`config.mk`:
```
export PLATFORM = ihp-sg13g2
export DESIGN_NAME = hex_display_scheduler
export DESIGN_NICKNAME = d
export VERILOG_FILES = /design/src/rtl/hex_display_scheduler.sv
export SDC_FILE = /design/constraint.sdc
export NUM_CORES = 1
export LEC_CHECK = 0
export BUFFER_PORTS_ARGS = -buffer_cell sg13g2_buf_2
export CAP_MARGIN = 30
export CORE_ASPECT_RATIO = 2
export CORE_MARGIN = 20
export CORE_UTILIZATION = 51
export CTS_CLUSTER_DIAMETER = 150
export DETAILED_ROUTE_END_ITERATION = 8
export HOLD_SLACK_MARGIN = 0.03
export PLACE_DENSITY = 0.74
export SLEW_MARGIN = 20
export SYNTH_ARGS = -nofsm -noshare
export SYNTH_HDL_FRONTEND = slang
export SYNTH_SLANG_ARGS = --single-unit
```
`constraint.sdc`:
```
create_clock -name clk -period 1.4 [get_ports clk]
set_input_delay 0.28 -clock clk [delete_from_list [all_inputs] [get_ports clk]]
set_output_delay 0.28 -clock clk [all_outputs]
set_load 0.03 [all_outputs]
```
`src/rtl/hex_display_scheduler.sv`:
```
// hex_display_scheduler: four-digit multiplexed hex display scanner.
// Optional per-digit blink is built when HEX_BLINK_EN is defined.
module hex_display_scheduler #(
  parameter int DIGIT_CYCLES = 50000,
  parameter int GUARD_CYCLES = 500,
  parameter int BLINK_FRAMES = 125
) (
  input  logic        clk,
  input  logic        rst,
  input  logic        enable,
  input  logic [15:0] value_in,
  input  logic [3:0]  blank_in,
  input  logic [3:0]  dp_in,
  input  logic [3:0]  blink_in,
  input  logic        load_valid,
  output logic        load_ready,
  output logic [3:0]  hex_en,
  output logic [7:0]  hex_seg,
  output logic        frame_tick
);

  localparam int CW = $clog2(DIGIT_CYCLES);

  localparam logic [CW-1:0] CNT_MAX =
    CW'(DIGIT_CYCLES - 1);

  localparam logic [CW-1:0] GUARD_LAST =
    CW'((GUARD_CYCLES > 0) ? GUARD_CYCLES - 1 : 0);

  typedef struct packed {
    logic [15:0] value;
    logic [3:0]  blank;
    logic [3:0]  dp;
    logic [3:0]  blink;
  } disp_t;

  typedef enum logic [1:0] {
    S_OFF,
    S_GUARD,
    S_ON
  } state_t;

  // A zero guard width skips the blanking phase entirely.
  localparam state_t SLOT_START =
    (GUARD_CYCLES == 0) ? S_ON : S_GUARD;

  localparam disp_t RESET_DISP = '{
    value: 16'h0000,
    blank: 4'b1111,
    dp:    4'b0000,
    blink: 4'b0000
  };

  state_t        state;
  state_t        state_n;
  logic [CW-1:0] cnt;
  logic [CW-1:0] cnt_n;
  logic [1:0]    digit;
  logic [1:0]    digit_n;

  disp_t act;
  disp_t pend;
  logic  pend_valid;

  logic       frame_end;
  logic       swap;
  logic [3:0] blink_mask;
  logic [3:0] nib;
  logic [7:0] glyph;
  logic       dark;

  function automatic logic [7:0] glyph_of(
    input logic [3:0] n
  );
    logic [7:0] g;
    g = 8'h00;
    unique case (n)
      4'h0: g = 8'hFC;
      4'h1: g = 8'h60;
      4'h2: g = 8'hDA;
      4'h3: g = 8'hF2;
      4'h4: g = 8'h66;
      4'h5: g = 8'hB6;
      4'h6: g = 8'hBE;
      4'h7: g = 8'hE0;
      4'h8: g = 8'hFE;
      4'h9: g = 8'hF6;
      4'hA: g = 8'hEE;
      4'hB: g = 8'h3E;
      4'hC: g = 8'h9C;
      4'hD: g = 8'h7A;
      4'hE: g = 8'h9E;
      4'hF: g = 8'h8E;
      default: g = 8'h00;
    endcase
    return g;
  endfunction

  // Last lit clock of digit 3; suppressed when scanning is being dropped.
  assign frame_end = enable
                   && (state == S_ON)
                   && (digit == 2'd3)
                   && (cnt == CNT_MAX);

  // Active word may only be replaced at a frame boundary or while dark.
  assign swap = pend_valid
              && (frame_end || (state == S_OFF));

  assign load_ready = ~pend_valid;
  assign frame_tick = frame_end;

  // Scan state, slot counter and digit index.
  always_ff @(posedge clk or negedge rst) begin
    if (!rst) begin
      state <= S_OFF;
      cnt   <= '0;
      digit <= 2'd0;
    end else begin
      state <= state_n;
      cnt   <= cnt_n;
      digit <= digit_n;
    end
  end

  // Next-state logic for the OFF / GUARD / ON scan sequence.
  always_comb begin
    state_n = state;
    cnt_n   = cnt;
    digit_n = digit;
    if (!enable) begin
      state_n = S_OFF;
      cnt_n   = '0;
      digit_n = 2'd0;
    end else begin
      unique case (state)
        S_OFF: begin
          state_n = SLOT_START;
          cnt_n   = '0;
          digit_n = 2'd0;
        end
        S_GUARD: begin
          cnt_n = cnt + CW'(1);
          if (cnt == GUARD_LAST) begin
            state_n = S_ON;
          end
        end
        S_ON: begin
          if (cnt == CNT_MAX) begin
            cnt_n   = '0;
            digit_n = digit + 2'd1;
            state_n = SLOT_START;
          end else begin
            cnt_n = cnt + CW'(1);
          end
        end
        default: begin
          state_n = S_OFF;
          cnt_n   = '0;
          digit_n = 2'd0;
        end
      endcase
    end
  end

  // Pending/active double buffer with valid/ready load handshake.
  always_ff @(posedge clk or negedge rst) begin
    if (!rst) begin
      act        <= RESET_DISP;
      pend       <= '0;
      pend_valid <= 1'b0;
    end else if (swap) begin
      act        <= pend;
      pend_valid <= 1'b0;
    end else if (load_valid && !pend_valid) begin
      pend       <= '{
        value: value_in,
        blank: blank_in,
        dp:    dp_in,
        blink: blink_in
      };
      pend_valid <= 1'b1;
    end
  end

`ifdef HEX_BLINK_EN
  localparam int BW = $clog2(BLINK_FRAMES + 1);

  localparam logic [BW-1:0] BLINK_LAST =
    BW'(BLINK_FRAMES - 1);

  logic [BW-1:0] blink_cnt;
  logic          blink_phase;

  // Blink phase flips every BLINK_FRAMES frames; restarts lit when dark.
  always_ff @(posedge clk or negedge rst) begin
    if (!rst) begin
      blink_cnt   <= '0;
      blink_phase <= 1'b1;
    end else if (state == S_OFF) begin
      blink_cnt   <= '0;
      blink_phase <= 1'b1;
    end else if (frame_end) begin
      if (blink_cnt == BLINK_LAST) begin
        blink_cnt   <= '0;
        blink_phase <= ~blink_phase;
      end else begin
        blink_cnt <= blink_cnt + BW'(1);
      end
    end
  end

  assign blink_mask = blink_phase ? 4'b0000 : act.blink;
`else
  logic unused_blink;

  assign unused_blink = (^act.blink)
                      ^ (BLINK_FRAMES > 0);
  assign blink_mask   = 4'b0000;
`endif

  assign nib   = act.value[{digit, 2'b00} +: 4];
  assign glyph = glyph_of(nib);
  assign dark  = act.blank[digit] | blink_mask[digit];

  // Drive the lit digit only in ON and only when not blanked.
  always_comb begin
    hex_en  = 4'b0000;
    hex_seg = 8'h00;
    if ((state == S_ON) && !dark) begin
      hex_en  = 4'b0001 << digit;
      hex_seg = glyph | {7'b0, act.dp[digit]};
    end
  end

endmodule
```
### After elaboration in Yosys (flattened, before gate mapping)

Memory sizes are Yosys's and may differ from the RTL's.
Cells that the tools add are included.

* $add $sub $neg: 2
* multiply operators: 0
* divide/modulo/power cells: 0
* order comparisons: 1
* eq/ne operators: 8
* shift operators: 2
* muxes and demuxes: 20
* bitwise logic cells: 4
* reductions and logical operators: 14

Operators with widths (number)
* 2-to-1 mux 16 bit: 2
* case mux 16 bit (2 select lines): 1
* adder 16 x 1 -> 16 bit (second input constant): 1
* equality test 16 bit (second input constant): 1
* equality test 16 x 9 -> 1 bit (second input constant): 1
* indexed part select 16 x 5 -> 4 bit: 1
* 2-to-1 mux 2 bit: 5
* 2-to-1 mux 8 bit: 1
* OR 8 x 1 -> 8 bit: 1
* binary-select mux 1 bit (select 2 bit): 3
* logical AND 1 bit: 6
* case mux 2 bit (3 select lines): 1
* AND reduction 2 bit: 3
* 2-to-1 mux 1 bit: 5
* equality test 2 bit (second input constant): 2
* 2-to-1 mux 4 bit: 1
* case mux 2 bit (2 select lines): 1
* left shift 1 x 2 -> 4 bit (first input constant): 1
* < comparator 2 x 3 -> 1 bit (second input constant): 1
* != test 3 x 2 -> 1 bit (second input constant): 1
* != test 3 bit (second input constant): 1
* adder 2 x 1 -> 2 bit (second input constant): 1
* equality test 2 x 1 -> 1 bit (second input constant): 1
* zero test 1 bit: 2
* other kinds (6): 7

* bits in registers: 69
* bits in latches: 0
* RAM bits: 0
* bits in read-only memories: 112
* input bits: 32
* output and inout bits: 14
* word-level logic and storage cells: 62
* memories kept: 1

Memory list
* (no name shown): words 16, bits a word 7, rd ports 1, clocked after Yosys merged registers in 0, wr ports 0, line 77 `unique case (n)`

### Depth between registers and ports, before layout

Gate-level depths: netlist of the first run.

* depth after elaboration: 8
* mapped depth: 7
* depth with buffers taken out: 5

### Least setup slack after synthesis of the first run

No wires, ideal clock.

* path kind: register -> output
* start point: reg digit[1]
* end point: out hex_seg[4]
* data arrival time: 1.239 ns
* required time: 1.120 ns
* path slack: -0.119 ns
* stages on the path, launching flop included: 6
* buffers on the path: 2
* path through: dfrbpq_1 -> buf_2 -> mux4_1 -> buf_2 -> a21o_1 -> a221oi_1

* longest elaborated chain between the ends: 6
* elaborated cells between the ends (all ways): 11
* those cells by class: shift (1); mux (5); bitwise (2); reduce/logical (2); memory (1)

RTL lines
* start: declaration: line 58 `logic [1:0] digit;`
* start signal: assignment: line 121 `digit <= digit_n;`
* branches (longest 5 deep; another with memory read (16 x 7 bit))
* 2-to-1 mux 8 bit *: line 229 `if ((state == S_ON) && !dark) begin`
* end: declaration: line 18 `output logic [7:0] hex_seg,`

Mark *: on every way between the ends. The select of a mux whose other input is x is not followed.

### Worst setup path after layout of the first run

* start point: reg digit[1]
* end point: out hex_seg[7]

The elaborated chain is that of the path after synthesis.

==> out/results.ini, run 1 <==
[global_routing]
antenna_found_initial = 0
grt.overflow.total = 0
grt_first_pass_wirelength_um = 16310
grt_pass1_vias = 2485
grt_start_max_net_pins = 17
grt_usage_pct = 6.744

[finish]
final_cell_mix = dfrbpq_1, buf_2, buf_1, mux2_1, nor2_1
final_nets = 440
final_common_cell = dfrbpq_1
design_area_sq_um = 7856
drive_gt1_share_pct = 26.38
syn2layout_area_growth_pct = 30.19
diodes = 0

[floorplan]
die_area_sq_um = 22660
die_width_um = 116.9
core-area_sq_um = 11250
start_util_pct = 53.64
die_h_um = 193.8
rows = 39
taps = 0
num_io_pins = 46

[critical_path]
ff2ff_path_depth = 8
crit_type = flip-flop to primary output
crit_path_start = digit[1]
ff2ff_setup_slack_ns = 0.05
rr_endpoint = act[15]
critPathMaxFanout = 8
start_kind = flip-flop
required_ns = 1.12
crit_path_end = hex_seg[7]
cp_data_arrival_time_ns = 1.46
r2r_start = digit[1]
end_kind = primary output

[cts]
cts_tree = built
clkTransAtPathRegs_ns = 0.03
ctsHtreeMaxLevel = 4
cts_root_buf = buf_8
numCtsBuffers = 17
clkSinkCount = 69
clkLatencyLatePin_ns = 0.29
clock_path_buffers = 2
ctsHoldBuffers = 0

[run_status]
status = finished, violations left
violations = fanout limit, setup timing

[placed_design]
io_buffers = 41
dp_slack_ns = -0.03456
gp_congestion = 0.4968
post_dp_cell_area_sq_um = 6702
dp_hpwl_um = 7979

[timing]
fin_crit_sh_pct = 124.4
timing.final.ws_setup_ns = -0.3422
final.setup_skew_ns = 0.006280
hold_violations = 0
tightest_slew_ns = 0.2207
finalSetupViolCount = 10
fmax_mhz = 574.0
period_minus_slack_ns = 1.742
drv_fanout = 1
slew_headroom_pct = 91.20
drv_slew = 0
rsz0062_at_grt = yes

[synthesis]
avgSynthCellArea_sq_um = 20.95
ys_types = 36
ys_seq_elements = 69
netlist_instances = 288
syn_area_sq_um = 6035
ys_warn_count = 1
postSynthNetCount = 320
synth_seq_area_share_pct = 56.01

[drt]
wl_um = 10970
drtPass1Iterations = 4
wl_per_cell_um = 26.31
drc = 0
drt-initial-drc-count = 179
vias = 2571
vias_per_cell = 6.165
antenna_left = 0

[power]
power_frac_clock_pct = 35.7
swShare_pct = 18.48
ir_drop_uv = 7957
power.leakage_nw = 281.4
internal-power_mw = 5.513
combPwrFrac_pct = 13.7
sequentialPowerShare_pct = 50.6
power_density_nw_per_um2 = 860.9
p_sw_mw = 1.250

[run]
cap_violations = 0

[min_path]
min_path_cells = 3
holdCritPathClass = input pin to flip-flop

## synthesized netlist by cell type
cell      count  area, sq um
buf_8         2        47.17
nand3b_1      1        12.70
and3_1        3        38.10
xnor2_1       5        72.58
or2_1         2        18.14
buf_2         5        45.36
nand3_1       6        54.43
nor2b_1       3        27.22
a221oi_1      4        58.06
nand4_1       5        54.43
nand2_1      22        159.7
nand2_2       1        10.89
buf_4         1        14.52
a21o_2        1        14.52
buf_1         4        29.03
o21ai_1      12        108.9
a21oi_1       6        54.43
and4_1        1        14.52
or2_2         1        10.89
nor3_1        9        81.65
or3_1         1        12.70
xor2_1       12        174.2
mux2_2        4        79.83
a21o_1        3        38.10
inv_1        18        97.98
nand2b_1      2        18.14
nor4_1        4        43.55
nor4_2        1        21.77
a22oi_1       2        21.70
mux2_1       41        743.9
nor3_2        1        16.33
mux4_1        6        228.6
dfrbpq_1     69         3380
and2_1        3        27.22
nor2_1       26        188.7
or4_1         1        14.52
## timing repair
action | CTS | global route
hold endpoints to repair | 0 | 0
setup buffers | 10 | 11
setup endpoints to repair | 11 | 40
pin swaps | 7 | 9
gates resized for setup | 22 | 18
## worst min path at each step
stage / from / end
6_report: blank_in[1] / pend[9]
5_1_grt: blank_in[1] / pend[9]
4_1_cts: blank_in[1] / pend[9]
3_5_place_dp: pend[9] / pend[9]
3_3_place_gp: pend[10] / pend[10]
2_1_floorplan: pend[11] / pend[11]
## power groups by stage
stage | Clock (mW) | Combinational (mW) | Sequential, mW
3_5_place_dp | 0 | 0.757 | 3.46
5_1_grt | 2.53 | 1.00 | 3.46
6_report | 2.41 | 0.924 | 3.43
3_3_place_gp | 0 | 0.729 | 3.44
4_1_cts | 2.44 | 0.830 | 3.44
2_1_floorplan | 0 | 0.591 | 3.38
## cell type report
class / instances / area (sq um)
Fill cell: 480 / 3395
Sequential cell: 69 / 3389
Multi-Input combinational cell: 189 / 2488
Clock buffer: 17 / 749.3
Inverter: 18 / 116.1
Timing Repair Buffer: 113 / 1054
Clock inverter: 11 / 59.88
## layer usage
metal   global-route usage (%)  routed length (um)  up-vias
Metal2                   20.09                6439     1145
Metal1                       -                   -     1332
Metal4                  0.5775                 760        0
Metal5                       0                   0        -
Metal3                   8.147                3771       94
## per-stage QoR
step | utilization [%] | TNS, ns | hold WS, ns | cells | total power, mW
after global routing | 69.83 | -3.192 | 0.1405 | 417 | 6.992
after detailed placement | 59.57 | -0.05351 | 0.2982 | 368 | 4.215
after CTS | 68.51 | -2.408 | 0.1305 | 406 | 6.708
final | 69.83 | -2.498 | 0.1488 | 417 | 6.763
after floorplan | - | 0 | 0.2784 | 288 | 3.973
after global placement | 59.57 | -0.005247 | 0.2945 | 368 | 4.169
## state kept, by name, summed over array words and instances (netlist names)
| signal | flops |
|---|---|
| act | 24 |
| cnt | 16 |
| digit | 2 |
| pend | 24 |
| pend_valid | 1 |
| state | 2 |
## worst max-delay path, stage by stage (launching register included)
cell      delay (ns)
dfrbpq_2        0.26
mux4_1          0.34
buf_2           0.14
nand2_2         0.04
a21oi_1         0.04
a221oi_1        0.19
buf_2           0.17
## kinds of logic after synthesis
group,count (synthesis),synth area share [%]
compound gates,28,4.900
buf+inv,30,3.879
xor+xnor,17,4.089
simple gates,93,13.68
flops,69,56.01
mux,51,17.44
No activity file was read; power rests on OpenSTA's default activity.
==> run 2, diff against run 1 <==
- SKIP_LAST_GASP: default -> 1
==> out/results.ini, run 2 (synthesized netlist as in run 1, its figures left out) <==
[timing]
fmax_mhz = 577.1  ; was 574.0 MHz
finalSetupViolCount = 10  ; unchanged
slew_headroom_pct = 91.22  ; was 91.20%
drv_fanout = 1  ; unchanged
rsz0062_at_grt = yes  ; unchanged
fin_setup_tns_ns = -2.440  ; was -2.498 ns
tightest_slew_ns = 0.2202  ; was 0.2207 ns
period_minus_slack_ns = 1.733  ; was 1.742 ns
hold_violations = 0  ; unchanged
hold_slack_ns = 0.1493  ; was 0.1488 ns
final.setup_skew_ns = 0.005484  ; was 0.006280 ns
drv_slew = 0  ; unchanged
timing.final.ws_setup_ns = -0.3327  ; was -0.3422 ns
fin_crit_sh_pct = 123.8  ; was 124.4%

[floorplan]
start_util_pct = 53.64  ; unchanged
die_h_um = 193.8  ; unchanged
rows = 39  ; unchanged
die_area_sq_um = 22660  ; unchanged
core-area_sq_um = 11250  ; unchanged
taps = 0  ; unchanged
die_width_um = 116.9  ; unchanged
num_io_pins = 46  ; unchanged

[finish]
final_common_cell = dfrbpq_1  ; unchanged
diodes = 0  ; unchanged
final_cells = 417  ; unchanged
design_area_sq_um = 7849  ; was 7856 sq um
top_regs = act (24), pend (24), cnt (16)  ; unchanged
final_cell_mix = dfrbpq_1, buf_2, buf_1, mux2_1, nor2_1  ; unchanged
syn2layout_area_growth_pct = 30.07  ; was 30.19%
drive_gt1_share_pct = 26.14  ; was 26.38%
final_nets = 440  ; unchanged

[placed_design]
post_dp_cell_area_sq_um = 6702  ; unchanged
io_buffers = 41  ; unchanged
dp_slack_ns = -0.03456  ; unchanged
gp_congestion = 0.4968  ; unchanged
dp.cells = 368  ; unchanged
dp_hpwl_um = 7979  ; unchanged

[critical_path]
r2r_start = digit[1]  ; unchanged
rr_endpoint = act[15]  ; unchanged
end_kind = primary output  ; unchanged
ff2ff_path_depth = 8  ; unchanged
required_ns = 1.12  ; about the same
crit_type = flip-flop to primary output  ; unchanged
cp_data_arrival_time_ns = 1.45  ; was 1.46 ns
critPathMaxFanout = 8  ; unchanged
ff2ff_setup_slack_ns = 0.04  ; was 0.05 ns
start_kind = flip-flop  ; unchanged

[drt]
drc = 0  ; unchanged
antenna_left = 0  ; unchanged
drt-initial-drc-count = 123  ; was 179
wl_per_cell_um = 26.25  ; was 26.31 um
wl_um = 10950  ; was 10970 um
drtPass1Iterations = 4  ; unchanged
vias_per_cell = 6.173  ; was 6.165
vias = 2574  ; was 2571

[cts]
cts_tree = built  ; unchanged
clock_path_buffers = 2  ; unchanged
ctsHoldBuffers = 0  ; unchanged
clkSinkCount = 69  ; unchanged
ctsHtreeMaxLevel = 4  ; unchanged
cts_root_buf = buf_8  ; unchanged
numCtsBuffers = 17  ; unchanged
clkLatencyLatePin_ns = 0.29  ; about the same
clkTransAtPathRegs_ns = 0.03  ; about the same

[global_routing]
grt_start_max_net_pins = 17  ; unchanged
grt_first_pass_wirelength_um = 16290  ; was 16310 um
grt_usage_pct = 6.739  ; was 6.744%
grt.overflow.total = 0  ; unchanged
antenna_found_initial = 0  ; unchanged
grt_pass1_vias = 2485  ; unchanged

[power]
power.leakage_nw = 281.5  ; was 281.4 nW
power_density_nw_per_um2 = 861.2  ; was 860.9 nW/um^2
ir_drop_uv = 8393  ; was 7957 uV

[run_status]
violations = fanout limit, setup timing  ; unchanged
status = finished, violations left  ; unchanged

[min_path]
worstHoldStart = blank_in[1]  ; unchanged
holdCritPathClass = input pin to flip-flop  ; unchanged
whs_endpoint = pend[9]  ; unchanged
min_path_cells = 3  ; unchanged

[run]
cap_violations = 0  ; unchanged

run 2: cell count changes in the layout (fill, tap and decap cells not counted):
cell and change:
buf_1 +1, buf_4 -1
run 2: worst max-delay path, cell delays in order, from the launching register on:
cell	delay [ns]
dfrbpq_2	0.26
mux4_1	0.34
buf_1	0.10
a21o_1	0.10
a221oi_1	0.20
buf_2	0.18
run 2: layer usage:
| layer | share of wire, % | up-vias | track usage (%) | routed length (um) |
|---|---|---|---|---|
| Metal1 | - | 1332 | - | - |
| Metal5 | 0 | - | 0 | 0 |
| Metal3 | 34 | 83 | 8.132 | 3738 |
| Metal2 | 60 | 1159 | 20.09 | 6562 |
| Metal4 | 5.9 | 0 | 0.5775 | 646 |
run 2: where the power goes:
| part | switching [mW] | total [mW] | internal, mW |
|---|---|---|---|
| combinational | 0.403 | 0.921 | 0.518 |
| sequential | 0.162 | 3.43 | 3.26 |
| clock | 0.683 | 2.41 | 1.73 |
| total | 1.25 | 6.76 | 5.51 |
run 2: final cells by class:
cell class / instances / area (sq um)
Clock inverter: 11 / 59.88
Timing Repair Buffer: 113 / 1047
Multi-Input combinational cell: 189 / 2488
Fill cell: 478 / 3402
Clock buffer: 17 / 749.3
Sequential cell: 69 / 3389
Inverter: 18 / 116.1
run 2: repair_timing:
item                                    4_1_cts  5_1_grt
cloned                                        0        0
pin swaps                                     7        9
endpoints found under the setup margin       11       40
setup buffers                                10       11
gates resized for setup                      21       17
run 2: how the worst max path moves through the flow:
stage              from          to  slack (ns)  cells past startpoint
5_1_grt        digit[1]  hex_seg[7]       -0.42                      6
3_3_place_gp   digit[1]  hex_seg[7]      -0.005                      6
6_report       digit[1]  hex_seg[4]       -0.33                      5
3_5_place_dp   digit[0]  hex_seg[7]       -0.03                      7
4_1_cts        digit[1]  hex_seg[6]       -0.30                      6
2_1_floorplan  digit[1]  hex_seg[4]       0.005                      5
run 2: per-stage QoR:
step	total power, mW	util, %
after floorplan	3.973	-
after global placement	4.169	59.57
after global routing	6.994	69.76
after CTS	6.708	68.46
final	6.760	69.76
after detailed placement	4.215	59.57
==> run 3, diff against run 2 <==
- clock period: 1.4 -> 1.85 ns (I/O delays scaled with it)
==> out/results.ini, run 3 (synthesized netlist as in run 1, its figures left out) <==
[run_status]
status = finished, violations left  ; unchanged
violations = fanout limit  ; was fanout limit, setup timing

[finish]
syn2layout_area_growth_pct = 23.09  ; was 30.07%
fillers = 522  ; was 478
top_regs = act (24), pend (24), cnt (16)  ; unchanged
multi_input_area_sq_um = 2435  ; was 2488 sq um
drive_gt1_share_pct = 23.10  ; was 26.14%
postLayoutCoreUtil_pct = 66.02  ; was 69.76%
register_area_sq_um = 3384  ; was 3389 sq um
design_area_sq_um = 7428  ; was 7849 sq um
diodes = 0  ; unchanged
final_nets = 404  ; was 440
final_cell_mix = dfrbpq_1, buf_2, mux2_1, inv_1, nor2_1  ; was dfrbpq_1, buf_2, buf_1, mux2_1, nor2_1
final_common_cell = dfrbpq_1  ; unchanged

[timing]
fmax_mhz = 562.9
fin_crit_sh_pct = 96.02
slew_headroom_pct = 80.18  ; was 91.22%
hold_violations = 0  ; unchanged
tightest_slew_ns = 0.4969  ; was 0.2202 ns
drv_fanout = 1  ; unchanged
finalSetupViolCount = 0  ; was 10
period_minus_slack_ns = 1.776
final.setup_skew_ns = 0.006017  ; was 0.005484 ns
drv_slew = 0  ; unchanged
rsz0062_at_grt = yes  ; unchanged

[floorplan]
rows = 39  ; unchanged
die_h_um = 193.8  ; unchanged
die_width_um = 116.9  ; unchanged
start_util_pct = 53.64  ; unchanged
die_area_sq_um = 22660  ; unchanged
num_io_pins = 46  ; unchanged
taps = 0  ; unchanged
core-area_sq_um = 11250  ; unchanged

[critical_path]
ff2ff_path_depth = 7  ; was 8
required_ns = 1.48  ; was 1.12 ns
critPathMaxFanout = 6  ; was 8
r2r_start = digit[1]  ; unchanged
cp_data_arrival_time_ns = 1.41  ; was 1.45 ns
start_kind = flip-flop  ; unchanged
crit_path_start = digit[1]  ; unchanged
end_kind = primary output  ; unchanged
rr_endpoint = act[16]  ; was act[15]
crit_type = flip-flop to primary output  ; unchanged
ff2ff_setup_slack_ns = 0.38  ; was 0.04 ns
crit_path_end = hex_seg[1]  ; was hex_seg[4]

[global_routing]
antenna_found_initial = 0  ; unchanged
grt_usage_pct = 6.703  ; was 6.739%
grt.overflow.total = 0  ; unchanged
grt_busiest_layer = Metal2  ; unchanged
grt_first_pass_wirelength_um = 15880  ; was 16290 um
metal3_usage_pct = 8.179  ; was 8.132%
grt_start_max_net_pins = 17  ; unchanged
use_metal2_pct = 20.09  ; unchanged
metal4_usage_pct = 0.3422  ; was 0.5775%
grt_pass1_vias = 2342  ; was 2485

[drt]
drtPass1Iterations = 4  ; unchanged
wl_per_cell_um = 26.97  ; was 26.25 um
vias_per_cell = 6.142  ; was 6.173
drc = 0  ; unchanged
antenna_left = 0  ; unchanged
vias = 2340  ; was 2574
wl_um = 10280  ; was 10950 um
drt-initial-drc-count = 170  ; was 123

[cts]
clkTransAtPathRegs_ns = 0.03  ; about the same
numCtsBuffers = 17  ; unchanged
clkLatencyLatePin_ns = 0.29  ; about the same
ctsHoldBuffers = 0  ; unchanged
ctsHtreeMaxLevel = 4  ; unchanged
cts_root_buf = buf_8  ; unchanged
clkSinkCount = 69  ; unchanged
clock_path_buffers = 2  ; unchanged
cts_tree = built  ; unchanged

[power]
power_density_nw_per_um2 = 676.6  ; was 861.2 nW/um^2
power.leakage_nw = 297.4  ; was 281.5 nW
ir_drop_uv = 8601  ; was 8393 uV
total_power_mw = 5.026  ; was 6.760 mW

[run]
cap_violations = 0  ; unchanged

[placed_design]
io_buffers = 41  ; unchanged
post_dp_cell_area_sq_um = 6505  ; was 6702 sq um
dp_hpwl_um = 7617  ; was 7979 um
gp_congestion = 0.4948  ; was 0.4968

[min_path]
worstHoldStart = blank_in[1]  ; unchanged
holdCritPathClass = input pin to flip-flop  ; unchanged

run 3: changes by cell type in the layout (fill, tap and decap cells not counted), sizes merged:
cell	delta
buf	-36
run 3: area by class of cell:
| class | instances | share of cell area, % |
|---|---|---|
| clock buffer | 17 | 10.09 |
| clock inverter | 11 | 0.8061 |
| inverter | 18 | 1.392 |
| multi-input combinational | 189 | 32.78 |
| sequential | 69 | 45.55 |
| timing repair buffer | 77 | 9.380 |
run 3: timing repair:
action	4_1_cts	5_1_grt
gates resized for setup	5	9
pin swaps	0	3
setup endpoints to repair	9	8
gates cloned	0	0
setup buffers	4	4
run 3: worst min path at each step:
stage | endpoint | cells after the start
after floorplan | pend[11] | 2
after global placement | pend[9] | 2
after detailed placement | pend[9] | 2
after CTS | pend[11] | 3
after global routing | pend[11] | 3
final | pend[9] | 3
run 3: metrics by stage:
step / setup TNS, ns / std cells / hold slack (ns) / setup WS, ns
after CTS: 0 / 377 / 0.2278 / 0.04077
after global placement: 0 / 345 / 0.2935 / 0.2013
after global routing: -0.07568 / 381 / 0.1979 / -0.04028
after detailed placement: 0 / 345 / 0.2991 / 0.1834
final: 0 / 381 / 0.2440 / 0.07363
after floorplan: 0 / 288 / 0.2784 / 0.2408
run 3: critical path, cell delays in order (launching register included):
cell	delay, ns
dfrbpq_2	0.26
buf_1	0.11
mux4_1	0.19
buf_8	0.11
nand2_1	0.07
o21ai_1	0.08
a221oi_1	0.15
buf_2	0.16
run 3: metal layers:
metal,vias up,wire (um)
Metal1,1257,-
Metal2,1001,6166
Metal3,80,3478
Metal4,2,629
Metal5,-,0
run 3: power breakdown:
part	switching, mW	total, mW	internal (mW)
Combinational	0.257	0.605	0.348
Sequential	0.128	2.60	2.47
Clock	0.514	1.82	1.31
Total	0.899	5.03	4.13
